### src/rtl/shift_sequencer_if.sv
// Signal bundle between a host command source, shift_sequencer and the external
// shift register it controls. The sequencer uses the slave view.
interface shift_sequencer_if #(
    parameter int WIDTH       = 4,
    parameter int COUNT_WIDTH = 3,
    parameter int DIV_WIDTH   = 8
);
    logic                   start;
    logic                   ready;
    logic                   abort;
    logic                   cmd_dir;
    logic [COUNT_WIDTH-1:0] cmd_count;
    logic                   cmd_fill;
    logic [DIV_WIDTH-1:0]   cmd_div;
    logic [WIDTH-1:0]       cmd_data;

    logic                   sr_clear;
    logic                   sr_load;
    logic                   sr_shift_left;
    logic                   sr_shift_right;
    logic                   sr_shift_in;
    logic [WIDTH-1:0]       sr_d;
    logic [WIDTH-1:0]       sr_q;
    logic                   sr_shift_out;

    logic                   serial_bit;
    logic                   serial_valid;
    logic                   done;
    logic                   aborted;
    logic [WIDTH-1:0]       result;
    logic                   busy;

    // Environment side: issues commands and plays the shift register.
    modport master (
        output start, abort, cmd_dir, cmd_count, cmd_fill, cmd_div, cmd_data,
        output sr_q, sr_shift_out,
        input  ready, busy, done, aborted, result, serial_bit, serial_valid,
        input  sr_clear, sr_load, sr_shift_left, sr_shift_right, sr_shift_in, sr_d
    );

    modport slave (
        input  start, abort, cmd_dir, cmd_count, cmd_fill, cmd_div, cmd_data,
        input  sr_q, sr_shift_out,
        output ready, busy, done, aborted, result, serial_bit, serial_valid,
        output sr_clear, sr_load, sr_shift_left, sr_shift_right, sr_shift_in, sr_d
    );
endinterface

### src/rtl/shift_sequencer.sv
// Command-driven sequencer for an external shift register: load a word, issue a
// programmable number of divider-spaced shifts, stream shifted-out bits, capture result.
module shift_sequencer #(
    parameter int WIDTH       = 4,
    parameter int COUNT_WIDTH = 3,
    parameter int DIV_WIDTH   = 8
) (
    input  logic              clock,
    input  logic              reset,
    shift_sequencer_if.slave  bus
);
    localparam logic [2:0] ST_IDLE  = 3'd0;
    localparam logic [2:0] ST_LOAD  = 3'd1;
    localparam logic [2:0] ST_WAIT  = 3'd2;
    localparam logic [2:0] ST_SHIFT = 3'd3;
    localparam logic [2:0] ST_DONE  = 3'd4;

    localparam logic [COUNT_WIDTH-1:0] COUNT_MAX = COUNT_WIDTH'(WIDTH);
    localparam logic [COUNT_WIDTH-1:0] COUNT_ONE = COUNT_WIDTH'(1);
    localparam logic [DIV_WIDTH-1:0]   DIV_ONE   = DIV_WIDTH'(1);

    logic [2:0]             state;
    logic                   dir_r;
    logic                   fill_r;
    logic [DIV_WIDTH-1:0]   div_r;
    logic [WIDTH-1:0]       data_r;
    logic [COUNT_WIDTH-1:0] rem_cnt;
    logic [DIV_WIDTH-1:0]   wait_cnt;
    logic [WIDTH-1:0]       result_r;
    logic                   abort_ack;

    // Abort only counts while a command is in flight; it then silences every
    // state action this cycle, as does a synchronous reset.
    logic cancel;
    logic quiet;
    assign cancel = bus.abort && (state != ST_IDLE);
    assign quiet  = cancel || reset;

    // NOTE: sequential state uses non-blocking assignments so every register
    // samples pre-edge values regardless of statement order.
    always_ff @(posedge clock) begin
        if (reset) begin
            state     <= ST_IDLE;
            dir_r     <= 1'b0;
            fill_r    <= 1'b0;
            div_r     <= '0;
            data_r    <= '0;
            rem_cnt   <= '0;
            wait_cnt  <= '0;
            result_r  <= '0;
            abort_ack <= 1'b0;
        end else begin
            abort_ack <= 1'b0;
            if (cancel) begin
                state     <= ST_IDLE;
                abort_ack <= 1'b1;
            end else begin
                case (state)
                    ST_IDLE: begin
                        if (bus.start) begin
                            dir_r   <= bus.cmd_dir;
                            fill_r  <= bus.cmd_fill;
                            div_r   <= bus.cmd_div;
                            data_r  <= bus.cmd_data;
                            rem_cnt <= (bus.cmd_count > COUNT_MAX) ? COUNT_MAX : bus.cmd_count;
                            state   <= ST_LOAD;
                        end
                    end
                    ST_LOAD: begin
                        if (rem_cnt == '0) begin
                            state <= ST_DONE;
                        end else if (div_r == '0) begin
                            state <= ST_SHIFT;
                        end else begin
                            wait_cnt <= div_r;
                            state    <= ST_WAIT;
                        end
                    end
                    ST_WAIT: begin
                        if (wait_cnt == DIV_ONE) begin
                            state <= ST_SHIFT;
                        end else begin
                            wait_cnt <= wait_cnt - DIV_ONE;
                        end
                    end
                    ST_SHIFT: begin
                        rem_cnt <= rem_cnt - COUNT_ONE;
                        if (rem_cnt == COUNT_ONE) begin
                            state <= ST_DONE;
                        end else if (div_r == '0) begin
                            state <= ST_SHIFT;
                        end else begin
                            wait_cnt <= div_r;
                            state    <= ST_WAIT;
                        end
                    end
                    ST_DONE: begin
                        result_r <= bus.sr_q;
                        state    <= ST_IDLE;
                    end
                    default: state <= ST_IDLE;
                endcase
            end
        end
    end

    // NOTE: every output gets a default before the case so no path leaves a
    // variable unassigned, which would otherwise infer a latch.
    always_comb begin
        bus.ready          = (state == ST_IDLE);
        bus.busy           = (state != ST_IDLE);
        bus.result         = result_r;
        bus.sr_clear       = abort_ack;
        bus.aborted        = abort_ack;
        bus.sr_load        = 1'b0;
        bus.sr_d           = '0;
        bus.sr_shift_left  = 1'b0;
        bus.sr_shift_right = 1'b0;
        bus.sr_shift_in    = 1'b0;
        bus.serial_valid   = 1'b0;
        bus.serial_bit     = 1'b0;
        bus.done           = 1'b0;
        if (!quiet) begin
            case (state)
                ST_LOAD: begin
                    bus.sr_load = 1'b1;
                    bus.sr_d    = data_r;
                end
                ST_SHIFT: begin
                    bus.sr_shift_left  = dir_r;
                    bus.sr_shift_right = !dir_r;
                    bus.sr_shift_in    = fill_r;
                    bus.serial_valid   = 1'b1;
                    bus.serial_bit     = bus.sr_shift_out;
                end
                ST_DONE: bus.done = 1'b1;
                default: ;
            endcase
        end
    end

    // The register must never see two control pulses in one cycle.
    a_one_pulse: assert property (@(posedge clock) disable iff (reset)
        $onehot0({bus.sr_clear, bus.sr_load, bus.sr_shift_left, bus.sr_shift_right}));

    a_done_xor_abort: assert property (@(posedge clock) disable iff (reset)
        !(bus.done && bus.aborted));

    a_data_quiet: assert property (@(posedge clock) disable iff (reset)
        !bus.sr_load |-> (bus.sr_d == '0));

endmodule

### src/flat_wrapper.sv
// flat-port wrapper written by rule: the top's interface ports become plain ports
module shift_sequencer_flat 
#(
    parameter int WIDTH       = 4,
    parameter int COUNT_WIDTH = 3,
    parameter int DIV_WIDTH   = 8
)
  (clock, reset, bus_start, bus_abort, bus_cmd_dir, bus_cmd_count, bus_cmd_fill, bus_cmd_div, bus_cmd_data, bus_sr_q, bus_sr_shift_out, bus_ready, bus_busy, bus_done, bus_aborted, bus_result, bus_serial_bit, bus_serial_valid, bus_sr_clear, bus_sr_load, bus_sr_shift_left, bus_sr_shift_right, bus_sr_shift_in, bus_sr_d);
  shift_sequencer_if #(.WIDTH(WIDTH), .COUNT_WIDTH(COUNT_WIDTH), .DIV_WIDTH(DIV_WIDTH)) bus_i ();
  input  logic clock;
  input  logic reset;
  input wire logic [$bits(bus_i.start)-1:0] bus_start;
  input wire logic [$bits(bus_i.abort)-1:0] bus_abort;
  input wire logic [$bits(bus_i.cmd_dir)-1:0] bus_cmd_dir;
  input wire logic [$bits(bus_i.cmd_count)-1:0] bus_cmd_count;
  input wire logic [$bits(bus_i.cmd_fill)-1:0] bus_cmd_fill;
  input wire logic [$bits(bus_i.cmd_div)-1:0] bus_cmd_div;
  input wire logic [$bits(bus_i.cmd_data)-1:0] bus_cmd_data;
  input wire logic [$bits(bus_i.sr_q)-1:0] bus_sr_q;
  input wire logic [$bits(bus_i.sr_shift_out)-1:0] bus_sr_shift_out;
  output wire logic [$bits(bus_i.ready)-1:0] bus_ready;
  output wire logic [$bits(bus_i.busy)-1:0] bus_busy;
  output wire logic [$bits(bus_i.done)-1:0] bus_done;
  output wire logic [$bits(bus_i.aborted)-1:0] bus_aborted;
  output wire logic [$bits(bus_i.result)-1:0] bus_result;
  output wire logic [$bits(bus_i.serial_bit)-1:0] bus_serial_bit;
  output wire logic [$bits(bus_i.serial_valid)-1:0] bus_serial_valid;
  output wire logic [$bits(bus_i.sr_clear)-1:0] bus_sr_clear;
  output wire logic [$bits(bus_i.sr_load)-1:0] bus_sr_load;
  output wire logic [$bits(bus_i.sr_shift_left)-1:0] bus_sr_shift_left;
  output wire logic [$bits(bus_i.sr_shift_right)-1:0] bus_sr_shift_right;
  output wire logic [$bits(bus_i.sr_shift_in)-1:0] bus_sr_shift_in;
  output wire logic [$bits(bus_i.sr_d)-1:0] bus_sr_d;
  assign bus_i.start = bus_start;
  assign bus_i.abort = bus_abort;
  assign bus_i.cmd_dir = bus_cmd_dir;
  assign bus_i.cmd_count = bus_cmd_count;
  assign bus_i.cmd_fill = bus_cmd_fill;
  assign bus_i.cmd_div = bus_cmd_div;
  assign bus_i.cmd_data = bus_cmd_data;
  assign bus_i.sr_q = bus_sr_q;
  assign bus_i.sr_shift_out = bus_sr_shift_out;
  assign bus_ready = bus_i.ready;
  assign bus_busy = bus_i.busy;
  assign bus_done = bus_i.done;
  assign bus_aborted = bus_i.aborted;
  assign bus_result = bus_i.result;
  assign bus_serial_bit = bus_i.serial_bit;
  assign bus_serial_valid = bus_i.serial_valid;
  assign bus_sr_clear = bus_i.sr_clear;
  assign bus_sr_load = bus_i.sr_load;
  assign bus_sr_shift_left = bus_i.sr_shift_left;
  assign bus_sr_shift_right = bus_i.sr_shift_right;
  assign bus_sr_shift_in = bus_i.sr_shift_in;
  assign bus_sr_d = bus_i.sr_d;
  shift_sequencer #(.WIDTH(WIDTH), .COUNT_WIDTH(COUNT_WIDTH), .DIV_WIDTH(DIV_WIDTH)) u_core (.clock(clock), .reset(reset), .bus(bus_i));
endmodule
### config.mk
export PLATFORM = ihp-sg13g2
export DESIGN_NAME = shift_sequencer_flat
export DESIGN_NICKNAME = d
export VERILOG_FILES = /design/src/rtl/shift_sequencer_if.sv /design/src/rtl/shift_sequencer.sv /design/src/flat_wrapper.sv
export SDC_FILE = /design/constraint.sdc
export NUM_CORES = 1
export LEC_CHECK = 0
export ABC_CLOCK_PERIOD_IN_PS = 1290
export BUFFER_PORTS_ARGS = -buffer_cell sg13g2_buf_2
export CORE_MARGIN = 22
export CORE_UTILIZATION = 55
export CTS_BUF_LIST = sg13g2_buf_8
export CTS_CLUSTER_SIZE = 5
export DETAILED_ROUTE_END_ITERATION = 10
export PLACE_DENSITY = 0.81
export SETUP_SLACK_MARGIN = 0.3
export SYNTH_ARGS = -nofsm -noshare
export SYNTH_HDL_FRONTEND = slang
export SYNTH_SLANG_ARGS = --single-unit
### constraint.sdc
create_clock -name clock -period 1.29 [get_ports clock]
set_input_delay 0.258 -clock clock [delete_from_list [all_inputs] [get_ports clock]]
set_output_delay 0.258 -clock clock [all_outputs]
set_load 0.1 [all_outputs]
* After elaboration in Yosys (flattened, before gate mapping)
Cells that the tools add are included.
** Operators by class
- Add/sub/neg operators :: 2
- Magnitude comparators :: 1
- Multiplexer cells :: 31
- Reduce and logical (&&, ||, !) cells :: 15
- Eq/ne operators :: 11
- Bitwise operators :: 1
** Operators with widths (count)
- 8-bit 2-to-1 mux :: 4
- 8-bit one-hot mux with 3 select lines :: 1
- 3-bit 2-to-1 mux :: 6
- 1-bit 2-to-1 mux :: 16
- 3-bit one-hot mux with 4 select lines :: 1
- 8-bit by 1-bit == test with 1-bit output (second input constant) :: 1
- 8-bit logical NOT :: 1
- 4-bit 2-to-1 mux :: 2
- 2-bit != test (second input constant) :: 4
- 8-bit by 1-bit subtractor with 8-bit output (second input constant) :: 1
- 3-bit by 1-bit == test with 1-bit output (second input constant) :: 2
- 3-bit by 2-bit == test with 1-bit output (second input constant) :: 2
- 3-bit logical NOT :: 2
- 3-bit one-hot mux with 2 select lines :: 1
- 3-bit AND reduction :: 2
- 3-bit nonzero test :: 2
- 5-bit AND reduction :: 1
- 2-bit AND reduction :: 2
- 3-bit == test (second input constant) :: 1
- 3-bit greater-than comparator (second input constant) :: 1
- 3-bit by 1-bit subtractor with 3-bit output (second input constant) :: 1
- 2-bit by 1-bit != test with 1-bit output (second input constant) :: 1
- 2-bit nonzero test :: 1
- 2-bit OR reduction :: 1
- 4 further kinds :: 4
** Storage, ports and cells
- Word-level logic and storage cells :: 70
- Input port bits :: 26
- Bits in registers :: 33

* Logic depth before layout (Yosys ltp)
Gate-level depths: netlist of the first run.
- Word-level depth :: 4
- Gate-level depth with buffers :: 7
- Gate-level depth less buffers :: 5

* Worst setup path before layout of the first run
OpenSTA, ideal clock, no wires.
- Path kind :: flip-flop to output port
- Start point :: register u_core.state[0]
- End point :: output bus_sr_shift_right
- Slack :: -1291 ps
- Data arrival time :: 2323 ps
- Required time :: 1032 ps
- Cell stages (with the launch flop) :: 5
- Cells stage by stage :: dfrbpq_1 -> buf_4 -> nand3b_1 -> nor3_1 -> nor2b_1
** Between the ends
- Longest elaborated chain between the ends :: 4
- Elaborated cells between the ends (all ways) :: 6
- Those cells by class :: eq/ne (1); mux (2); reduce/logical (3)
** Ends and longest elaborated chain
- from (decl) :: line shift_sequencer.sv:22 : logic [2:0] state;
- from (signal assigned) :: line shift_sequencer.sv:43 : state <= ST_IDLE;
- from (signal assigned) :: line shift_sequencer.sv:55 : state <= ST_IDLE;
- from (signal assigned) :: line shift_sequencer.sv:66 : state <= ST_LOAD;
- 3-bit nonzero test :: line shift_sequencer.sv:36 : assign cancel = bus.abort && (state != ST_IDLE);
- 1-bit logical AND :: line shift_sequencer.sv:36
- 1-bit logical OR :: line shift_sequencer.sv:37 : assign quiet = cancel || reset;
- 1-bit 2-to-1 mux (*) :: line shift_sequencer.sv:123 : if (!quiet) begin
- to (decl) :: line flat_wrapper.sv:31 : output wire logic [$bits(bus_i.sr_shift_right)-1:0] bus_sr_shift_right;
Mark *: on every way between the ends. The rest lies on a longest branch, timed or not.

* Worst setup path in the final report of the first run
- Start point :: register u_core.state[0]
- End point :: output bus_serial_bit
** Between the ends
- Longest elaborated chain between the ends :: 4
- Elaborated cells between the ends (all ways) :: 6
- Those cells by class :: eq/ne (1); mux (2); reduce/logical (3)
** Ends and longest elaborated chain
- 3-bit nonzero test :: line shift_sequencer.sv:36
- 1-bit logical AND :: line shift_sequencer.sv:36
- 1-bit logical OR :: line shift_sequencer.sv:37
- 1-bit 2-to-1 mux (*) :: line shift_sequencer.sv:123
- to (decl) :: line flat_wrapper.sv:26 : output wire logic [$bits(bus_i.serial_bit)-1:0] bus_serial_bit;
Marked as above.

==> results of run 1 <==
Yosys cell counts:
| master | n |
|---|---|
| nand2_1 | 35 |
| a21oi_1 | 34 |
| dfrbpq_1 | 33 |
| nor2_1 | 15 |
| o21ai_1 | 15 |
| and2_1 | 12 |
| buf_1 | 9 |
| nor2b_1 | 9 |
| inv_1 | 8 |
| nand2b_1 | 8 |
| nor3_1 | 7 |
| or2_1 | 7 |
| a22oi_1 | 5 |
| mux2_1 | 5 |
| a21o_1 | 4 |
| nor4_1 | 4 |
| a221oi_1 | 3 |
| nand2_2 | 3 |
| buf_2 | 2 |
| buf_4 | 2 |
| nand3_1 | 2 |
| nor3_2 | 2 |
| or3_1 | 2 |
| and4_1 | 1 |
| buf_8 | 1 |
| inv_2 | 1 |
| nand3b_1 | 1 |
| nor2b_2 | 1 |
| or4_1 | 1 |
| tiehi | 1 |
power breakdown:
group / internal (µW) / total (µW) / switching (µW)
Combinational: 369 / 837 / 468
Sequential: 1480 / 1530 / 47.0
Clock: 528 / 851 / 323
flip-flops by register name (all words and copies together), names as in the netlist:
name / count
u_core.dir_r: 1
u_core.div_r: 8
u_core.fill_r: 1
u_core.data_r: 4
u_core.state: 3
u_core.bus.result: 4
u_core.bus.aborted: 1
u_core.wait_cnt: 8
u_core.rem_cnt: 3
layer usage:
| layer | vias to the layer above | GRT usage, % |
|---|---|---|
| Metal5 | - | 0 |
| Metal4 | 8 | 0.3979 |
| Metal2 | 1182 | 23.91 |
| Metal1 | 1052 | - |
| Metal3 | 227 | 11.95 |
worst paths after layout:
kind	start	endpoint	slack, ps	cells after the start
hold / removal	bus_cmd_div[7]	u_core.div_r[7]$_SDFFE_PP0P_	260	3
setup / recovery	u_core.state[0]$_SDFFE_PP0P_	bus_serial_bit	-90	5
hold reg to reg	u_core.data_r[1]$_SDFFE_PP0P_	u_core.data_r[1]$_SDFFE_PP0P_	320	2
setup reg to reg	u_core.state[0]$_SDFFE_PP0P_	u_core.wait_cnt[4]$_SDFFE_PP0P_	-20	9
metrics by stage:
stage               setup WS (ps)  std cells  power (µW)  cell area [µm²]
floorplan                  -506.9        265        1940             3876
global placement            151.7        315        2019             4574
detailed placement          121.2        315        2028             4574
CTS                         28.22        356        3053             5313
global route               -162.8        367        3298             5579
finish                     -92.28        367        3218             5579
cell type report:
cell class,count,area (µm²)
repair buffers,100,1526
clock buffers,9,212.3
multi-input cells,176,1882
fillers,98,372.0
clock inverters,7,38.10
tie cells,33,239.5
flip-flops and latches,33,1624
inverters,9,58.06
timing repair:
| action | 4_1_cts | 5_1_grt |
|---|---|---|
| setup buffers | 25 | 11 |
| endpoints found under the hold margin | 0 | 0 |
| cloned | 0 | 0 |
| resized for setup | 50 | 22 |
| pin swaps | 20 | 20 |
| setup endpoints to repair | 45 | 45 |
critical path, cell delays in order (launching register included):
cell      delay [ps]
dfrbpq_2         210
nand3b_1         150
nor3_2           200
buf_1            150
and2_2           140
buf_16           100
cell families after synthesis:
group                  count (synthesis)  synth area share (%)
and+or+nand+nor                      110                 27.79
AOI/OAI and AO/OA                     61                 17.17
DFF                                   33                 46.80
buffers and inverters                 23                 5.410
muxes                                  5                 2.626
other                                  1                0.2101
==> key figures, run 1 <==
Drt
  – Routed vias: 2,469
  – WL final: 11.96 mm
  – Max layer used: Metal5
  – Residual DRC: 0
  – Metal3 wire length: 4.725 mm
  – DR vias/cell: ~6.7
  – WL/cell: between 30 and 40 µm
  – WL Metal4: 1.553 mm
  – Pre-antenna DRT Iters: 5
  – DRT Metal2 WL: approximately 5.7 mm
  – Initial DRC Count: 250
  – Detail Route Antenna Nets: 0

Outcome
  – Status: finished with violations
  – Failing checks: negative setup slack

Timing
  – Max-fanout violation count: 0
  – Final setup TNS: -417.1 ps
  – Slew HR: 88.73%
  – # setup viols final: 10
  – Slew Viols, Final: 0
  – Clock Skew: approximately 7 ps
  – Hold Fails Final Rpt: 0
  – Final worst setup slack: -92.28 ps
  – FMAX: just over 0.7 GHz
  – Tcrit/Tclk final: 107.2%
  – Worst Tran Pin Value: approximately 280 ps
  – Final min period: 1382 ps
  – Fin Hold WS: 259.5 ps
  – RSZ-0062 raised after global routing: yes

Floorplanning
  – Num ports: 45
  – DIE AREA: 0.01519 mm²
  – Die outline height: 123.3 µm
  – Well Taps: 0
  – Initial Utilization: around 58%
  – Cell row count: 20
  – Die W: 123.3 µm
  – Core ar.: between 0.005 and 0.006 mm²

Final layout
  – # diodes: 0
  – Commonest non-fill, non-tap cell in the layout: buf_2
  – Fin util: a little over nine tenths
  – # nets final: 388
  – Layout area overhead: 61.50%
  – Fraction of layout cells with a size suffix above 1: 38.96%
  – Commonest cells after routing, fill and taps aside: buf_2 (37), buf_1 (33), tiehi (33)

GRT
  – Largest net degree at the start of global routing: 9
  – GRT Overall Usage: 8.660%
  – Total grt overflow: 0
  – Initial antenna violation count: 0
  – Number of global-route vias before repair: about 2,100
  – Global-route wire length before repair: 14.66 mm

Synth
  – Seq/Total Area, Yosys: 46.80%
  – Post-synth top area cell: dfrbpq_1
  – Synth top area share: between 40% and 50%
  – Synth warn: 1
  – Mapped cell area: between 0.003 and 0.004 mm²
  – #FFs+latches synth: 33
  – Avg Inst Size Synth: 14.83 µm²
  – Gate Count Post-Synth: 233
  – Largest cells by area after synthesis: dfrbpq_1 (47%), a21oi_1 (8.9%), nand2_1 (7.4%)
  – Yosys cell types: 30

Critical path
  – Worst-path maximum fanout: 4
  – Critical path arrival: 1120 ps
  – CP Class: reg -> out
  – CP Launch Type: flip-flop
  – CP endpoint kind: output pin
  – CP required: 1030 ps

Worst hold path
  – HP Class: in -> reg

Clock network
  – CTS Hold Buffers Added: 0
  – Bufs on Longest Clock Path: 2
  – H-tree Lvls: 3
  – Worst-path clk slew: 30 ps
  – Cts bufs inserted: 9
  – Later-pin clock latency in the skew report: 180 ps
  – CTS root buf: buf_8
  – CTS sink count: 33
  – CTS tree: done

Power and ir drop
  – Cell Pwr Density: around 580 mW/mm²
  – Leak: approximately 0.10 µW
  – Worst vdd ir: 8688 µV

Placement
  – DPL Wire Length: ~5.8 mm
  – Buffers on Ports: 44
  – Placer's final routability congestion estimate: 0.5393

Job
  – MaxCap Viol Count: 0
Note: power is estimated with default switching activity, not from simulation.
==> run 2, diff against run 1 <==
--- a/config.mk
+++ b/config.mk
@@ -7,12 +7,14 @@
 export LEC_CHECK = 0
 export ABC_CLOCK_PERIOD_IN_PS = 1290
 export BUFFER_PORTS_ARGS = -buffer_cell sg13g2_buf_2
+export CELL_PAD_IN_SITES_DETAIL_PLACEMENT = 0
+export CELL_PAD_IN_SITES_GLOBAL_PLACEMENT = 1
 export CORE_MARGIN = 22
-export CORE_UTILIZATION = 55
+export CORE_UTILIZATION = 44
 export CTS_BUF_LIST = sg13g2_buf_8
 export CTS_CLUSTER_SIZE = 5
 export DETAILED_ROUTE_END_ITERATION = 10
-export PLACE_DENSITY = 0.81
+export PLACE_DENSITY_LB_ADDON = 0.1
 export SETUP_SLACK_MARGIN = 0.3
 export SYNTH_ARGS = -nofsm -noshare
 export SYNTH_HDL_FRONTEND = slang
==> run 2 against run 1 <==
  * The run now ends clean
  * Maximum frequency increased by 9.1%
  * Utilization is 20 points lower
  * Cell area grew 1.2%
  * Clock skew fell by 4.0 ps
  * Cell count is 2.5% higher
==> key figures, run 2 (synthesis gave the netlist of run 1 again) <==
Critical path
  – CP cell instances: nand3b_1, nor3_2, nor2b_2, buf_16
  – R2r worst-path depth: 9
  – CP bufs+invs: 1
  – CP Launch Type: flip-flop
  – CP required: just over 1000 ps
  – CP endpoint kind: output pin
  – Critical R2R Launch: u_core.state[0]$_SDFFE_PP0P_
  – Slowest cell on crit path: dfrbpq_2
  – Family with the most delay on the worst path: simple AND/OR/NAND/NOR gates
  – CP peak stage delay: 210 ps
  – Critical path arrival: ~1000 ps
  – CP Class: reg -> out
  – Worst-path maximum fanout: 5
  – Capturing point of the worst reg2reg path: u_core.wait_cnt[2]$_SDFFE_PP0P_
  – Reg2reg setup slack: 50 ps

Drt
  – DR vias/cell: 5.391
  – Max layer used: Metal4
  – Pre-antenna DRT Iters: 4
  – DRT Metal2 WL: 4.226 mm
  – WL/cell: 22.23 µm
  – Metal3 wire length: 3.583 mm
  – WL final: 8.360 mm
  – Detail Route Antenna Nets: 0
  – Initial DRC Count: just over 90
  – Routed vias: 2,027
  – WL Metal4: 551 µm
  – Residual DRC: 0

Floorplanning
  – Cell row count: 23
  – Num ports: between 40 and 50
  – Die outline height: around 130 µm
  – Die W: between 100 and 150 µm
  – Core ar.: between 0.007 and 0.008 mm²
  – DIE AREA: ~0.018 mm²
  – Initial Utilization: 44.99%
  – Well Taps: 0

Placement
  – Buffers on Ports: 44
  – Placer's final routability congestion estimate: 0.5317
  – Placed Area: roughly 0.0046 mm²
  – DPL Wire Length: 5.695 mm
  – Post-place setup slack: 119.6 ps

Worst hold path
  – Hold depth: 3
  – Hold path endpoint: u_core.dir_r$_SDFFE_PP0P_
  – Hold_sp: bus_cmd_dir
  – HP Class: in -> reg

Final layout
  – Fin util: 73.56%
  – # nets final: 397
  – Commonest cells after routing, fill and taps aside: buf_2 (49), buf_1 (35), tiehi (33)
  – Fillers: 346
  – Fraction of layout cells with a size suffix above 1: 42.02%
  – Post-Layout Inst Area: 0.005648 mm²
  – # diodes: 0
  – Layout area overhead: 63.50%
  – Commonest non-fill, non-tap cell in the layout: buf_2
  – Largest registers: u_core.div_r: 8 flops, u_core.wait_cnt: 8 flops

Clock network
  – Bufs on Longest Clock Path: 2
  – Cts bufs inserted: 9
  – CTS sink count: 33
  – Worst-path clk slew: 30 ps
  – CTS root buf: buf_8
  – Later-pin clock latency in the skew report: approximately 170 ps
  – CTS tree: done
  – H-tree Lvls: 3
  – CTS Hold Buffers Added: 0

Timing
  – Slew Viols, Final: 0
  – Slew HR: roughly nine tenths
  – RSZ-0062 raised after global routing: yes
  – FMAX: 0.7893 GHz
  – Final min period: approximately 1300 ps
  – Tcrit/Tclk final: a little under 100%
  – Max-fanout violation count: 0
  – # setup viols final: 0
  – Final worst setup slack: about 23 ps
  – Clock Skew: 3.159 ps
  – Hold Fails Final Rpt: 0
  – Worst Tran Pin Value: around 250 ps

GRT
  – Number of global-route vias before repair: 1,977
  – Initial antenna violation count: 0
  – Global-route wire length before repair: 12.33 mm
  – Total grt overflow: 0
  – Largest net degree at the start of global routing: 9
  – GRT Overall Usage: 6.350%

Job
  – MaxCap Viol Count: 0

Power and ir drop
  – Leak: 0.1825 µW
  – Worst vdd ir: roughly 5500 µV
  – Cell Pwr Density: 558.9 mW/mm²

Outcome
  – Status: complete, no violations
==> run 2: worst max-delay path by stage <==
stage                                  from                               to  slack (ps)  depth (start not counted)
4_1_cts        u_core.state[2]$_SDFFE_PP0P_               bus_sr_shift_right          30                          4
3_3_place_gp                      bus_abort                      bus_sr_d[1]         120                          5
3_5_place_dp   u_core.div_r[4]$_SDFFE_PP0P_  u_core.wait_cnt[2]$_SDFFE_PP0P_         120                          6
6_report       u_core.state[0]$_SDFFE_PP0P_               bus_sr_shift_right          20                          4
5_1_grt        u_core.state[1]$_SDFFE_PP0P_                         bus_done         -50                          6
2_1_floorplan  u_core.state[2]$_SDFFE_PP0P_               bus_sr_shift_right        -510                          4
==> run 2: where the power goes <==
group | internal (µW) | total, µW | switching [µW]
clock network | 528 | 844 | 317
registers | 1480 | 1520 | 38.5
logic | 373 | 792 | 419
==> run 2: cell type report <==
| type | instances | area [µm²] | area share [%] |
|---|---|---|---|
| multi-input cells | 176 | 1923 | 34.05 |
| clock inverters | 7 | 38.10 | 0.6746 |
| inverters | 9 | 58.06 | 1.028 |
| flip-flops and latches | 33 | 1624 | 28.75 |
| clock buffers | 9 | 212.3 | 3.758 |
| repair buffers | 109 | 1553 | 27.50 |
| tie cells | 33 | 239.5 | 4.240 |
==> run 2: tightest hold or removal path, cell delays in order <==
cell	delay, ps
buf_2	60
nand2_2	30
a21oi_2	40
==> run 2: layer usage <==
metal,track usage (%),vias up
Metal5,0,-
Metal4,0.2403,0
Metal3,10.34,80
Metal2,15.43,884
Metal1,-,1063
==> run 2: through the flow <==
step | instances | power, µW | TNS [ps] | hold WS, ps
3_3_place_gp | 316 | 2034 | 0 | 288.0
4_1_cts | 363 | 3056 | 0 | 248.2
5_1_grt | 376 | 3279 | -221.9 | 244.1
3_5_place_dp | 316 | 2035 | 0 | 293.1
2_1_floorplan | 265 | 1940 | -5936 | 273.0
6_report | 376 | 3157 | 0 | 258.9
==> run 2: timing repair <==
| action | CTS | global route |
|---|---|---|
| pin swaps | 28 | 32 |
| setup buffers | 31 | 13 |
| hold endpoints to repair | 0 | 0 |
| endpoints found under the setup margin | 43 | 45 |
| gates resized for setup | 41 | 40 |
==> run 3, diff against run 2 <==
--- a/config.mk
+++ b/config.mk
@@ -10,8 +10,7 @@
 export CELL_PAD_IN_SITES_DETAIL_PLACEMENT = 0
 export CELL_PAD_IN_SITES_GLOBAL_PLACEMENT = 1
 export CORE_MARGIN = 22
-export CORE_UTILIZATION = 44
-export CTS_BUF_LIST = sg13g2_buf_8
+export CORE_UTILIZATION = 43
 export CTS_CLUSTER_SIZE = 5
 export DETAILED_ROUTE_END_ITERATION = 10
 export PLACE_DENSITY_LB_ADDON = 0.1
==> run 3 against run 2 <==
  * The run now ends with negative setup slack unresolved
  * Utilization shrank 4.0 points
  * Count of clock-buffer cells in the layout unchanged
  * Non-clock buffer count fell by 7
  * Critical endpoint is now bus_sr_d[1]
  * Largest power group unchanged
  * Maximum frequency down 3.8%
  * Worst hold slack worse by 63 ps
  * Combinational power down 8.7%
  * Clock power shrank 36%
  * Register-to-register slack lost 50 ps
  * Critical path depth is 2 higher
  * Clock skew up 2.9 ps
==> key figures, run 3 (synthesis gave the netlist of run 1 again) <==
Drt
  – Detail Route Antenna Nets: 0
  – Residual DRC: 0
  – Routed vias: about 2,000
  – DR vias/cell: 5.347
  – Metal3 wire length: roughly 3.6 mm
  – WL/cell: approximately 21 µm
  – WL Metal4: 227 µm
  – Pre-antenna DRT Iters: 4
  – DRT Metal2 WL: 4.136 mm
  – WL final: 7.925 mm
  – Initial DRC Count: 54

Power and ir drop
  – Leak: 0.1927 µW
  – Pwr Total: 2775 µW
  – Worst vdd ir: 5228 µV
  – Cell Pwr Density: 514.3 mW/mm²

Critical path
  – CP bufs+invs: 3
  – CP required: about 1000 ps
  – CP endpoint kind: output pin
  – Critical path arrival: about 1100 ps
  – Critical R2R Launch: u_core.state[2]$_SDFFE_PP0P_
  – CP Class: reg -> out
  – Family with the most delay on the worst path: simple AND/OR/NAND/NOR gates
  – Worst-path maximum fanout: 5
  – CP cell instances: buf_2, buf_2, nor2_2, and2_2, and2_2, buf_16
  – CP peak stage delay: between 150 and 200 ps
  – CP Launch Type: flip-flop
  – Slowest cell on crit path: dfrbpq_2
  – Reg2reg setup slack: 0 ps
  – Crit path from: u_core.state[2]$_SDFFE_PP0P_

Clock network
  – CTS sink count: 33
  – Worst-path clk slew: 40 ps
  – CTS Hold Buffers Added: 0
  – Cts bufs inserted: 9
  – Bufs on Longest Clock Path: 2
  – Later-pin clock latency in the skew report: 230 ps
  – CTS root buf: buf_4
  – H-tree Lvls: 3
  – CTS tree: done

Final layout
  – Layout Cells excl Fill: 369
  – Fillers: 379
  – # diodes: 0
  – Layout area overhead: 56.20%
  – # nets final: 390
  – Commonest cells after routing, fill and taps aside: buf_2 (40), buf_1 (38), tiehi (33)
  – Fraction of layout cells with a size suffix above 1: 36.31%
  – Largest registers: u_core.div_r: 8 flops, u_core.wait_cnt: 8 flops
  – Commonest non-fill, non-tap cell in the layout: buf_2

Timing
  – Final worst setup slack: -27.41 ps
  – RSZ-0062 raised after global routing: yes
  – Hold Fails Final Rpt: 0
  – FMAX: 0.7591 GHz
  – Slew HR: 89.72%
  – Fin Hold WS: approximately 200 ps
  – Slew Viols, Final: 0
  – Clock Skew: between 6 and 7 ps
  – Tcrit/Tclk final: 102.1%
  – Final setup TNS: -124.4 ps
  – Max-fanout violation count: 0
  – # setup viols final: 7
  – Final min period: 1317 ps
  – Worst Tran Pin Value: 257.8 ps

GRT
  – Largest net degree at the start of global routing: 9
  – GRT Overall Usage: 6.296%
  – Initial antenna violation count: 0
  – Total grt overflow: 0
  – Global-route wire length before repair: 12.33 mm
  – Number of global-route vias before repair: 2,064

Placement
  – Dpl cells: around 320
  – Post-place setup slack: about 120 ps
  – Buffers on Ports: 44
  – DPL Wire Length: 5.721 mm
  – Placer's final routability congestion estimate: 0.5300

Floorplanning
  – Well Taps: 0
  – Die outline height: between 100 and 150 µm
  – DIE AREA: 0.01786 mm²
  – Die W: 133.6 µm
  – Num ports: between 40 and 50
  – Initial Utilization: approximately 45%
  – Cell row count: 23
  – Core ar.: 0.007762 mm²

Worst hold path
  – Hold_sp: bus_cmd_data[2]
  – HP Class: in -> reg

Job
  – MaxCap Viol Count: 0

Outcome
  – Status: finished with violations
  – Failing checks: negative setup slack
-- run 3: final timing paths --
kind	endpoint	cells after the start
setup / recovery	bus_sr_d[1]	6
hold / removal	u_core.data_r[2]$_SDFFE_PP0P_	3
setup reg to reg	u_core.bus.result[3]$_SDFFE_PP0P_	11
hold reg to reg	u_core.data_r[2]$_SDFFE_PP0P_	2
-- run 3: repair_timing --
| item | in CTS | in global routing |
|---|---|---|
| endpoints found under the setup margin | 45 | 45 |
| setup buffers | 26 | 12 |
| gates resized for setup | 40 | 14 |
| pin swaps | 19 | 21 |
-- run 3: area by class of cell --
cell class              count  area [µm²]  share of cell area, %
multi-input cells         176        1852                  34.33
flip-flops and latches     33        1626                  30.13
clock inverters             7       38.10                 0.7061
inverters                   9       58.06                  1.076
tie cells                  33       239.5                  4.438
repair buffers            102        1452                  26.90
clock buffers               9       130.6                  2.421
-- run 3: layer usage --
metal | track usage, % | vias up | part of all wire, %
Metal3 | 10.23 | 46 | 45
Metal5 | 0 | - | 0
Metal4 | 0 | 0 | 2.9
Metal2 | 15.61 | 878 | 52
Metal1 | - | 1049 | -
-- run 3: per-stage QoR --
stage / util, % / area, µm²
final: 69.52 / 5396
after CTS: 67.06 / 5206
after floorplan: - / 3876
after global routing: 69.52 / 5396
after detailed placement: 59.26 / 4600
after global placement: 59.26 / 4600
-- run 3: worst register-to-register path: cells and delay by family (launching register included) --
kind                   cells  stage delay, ps
muxes                      1             130
DFF                        1             200
buffers and inverters      8             630
and+or+nand+nor            2             210
-- run 3: power by group --
group	internal (µW)	total (µW)	switching [µW]
Combinational	333	723	390
Sequential	1480	1510	36.5
Clock	272	539	267
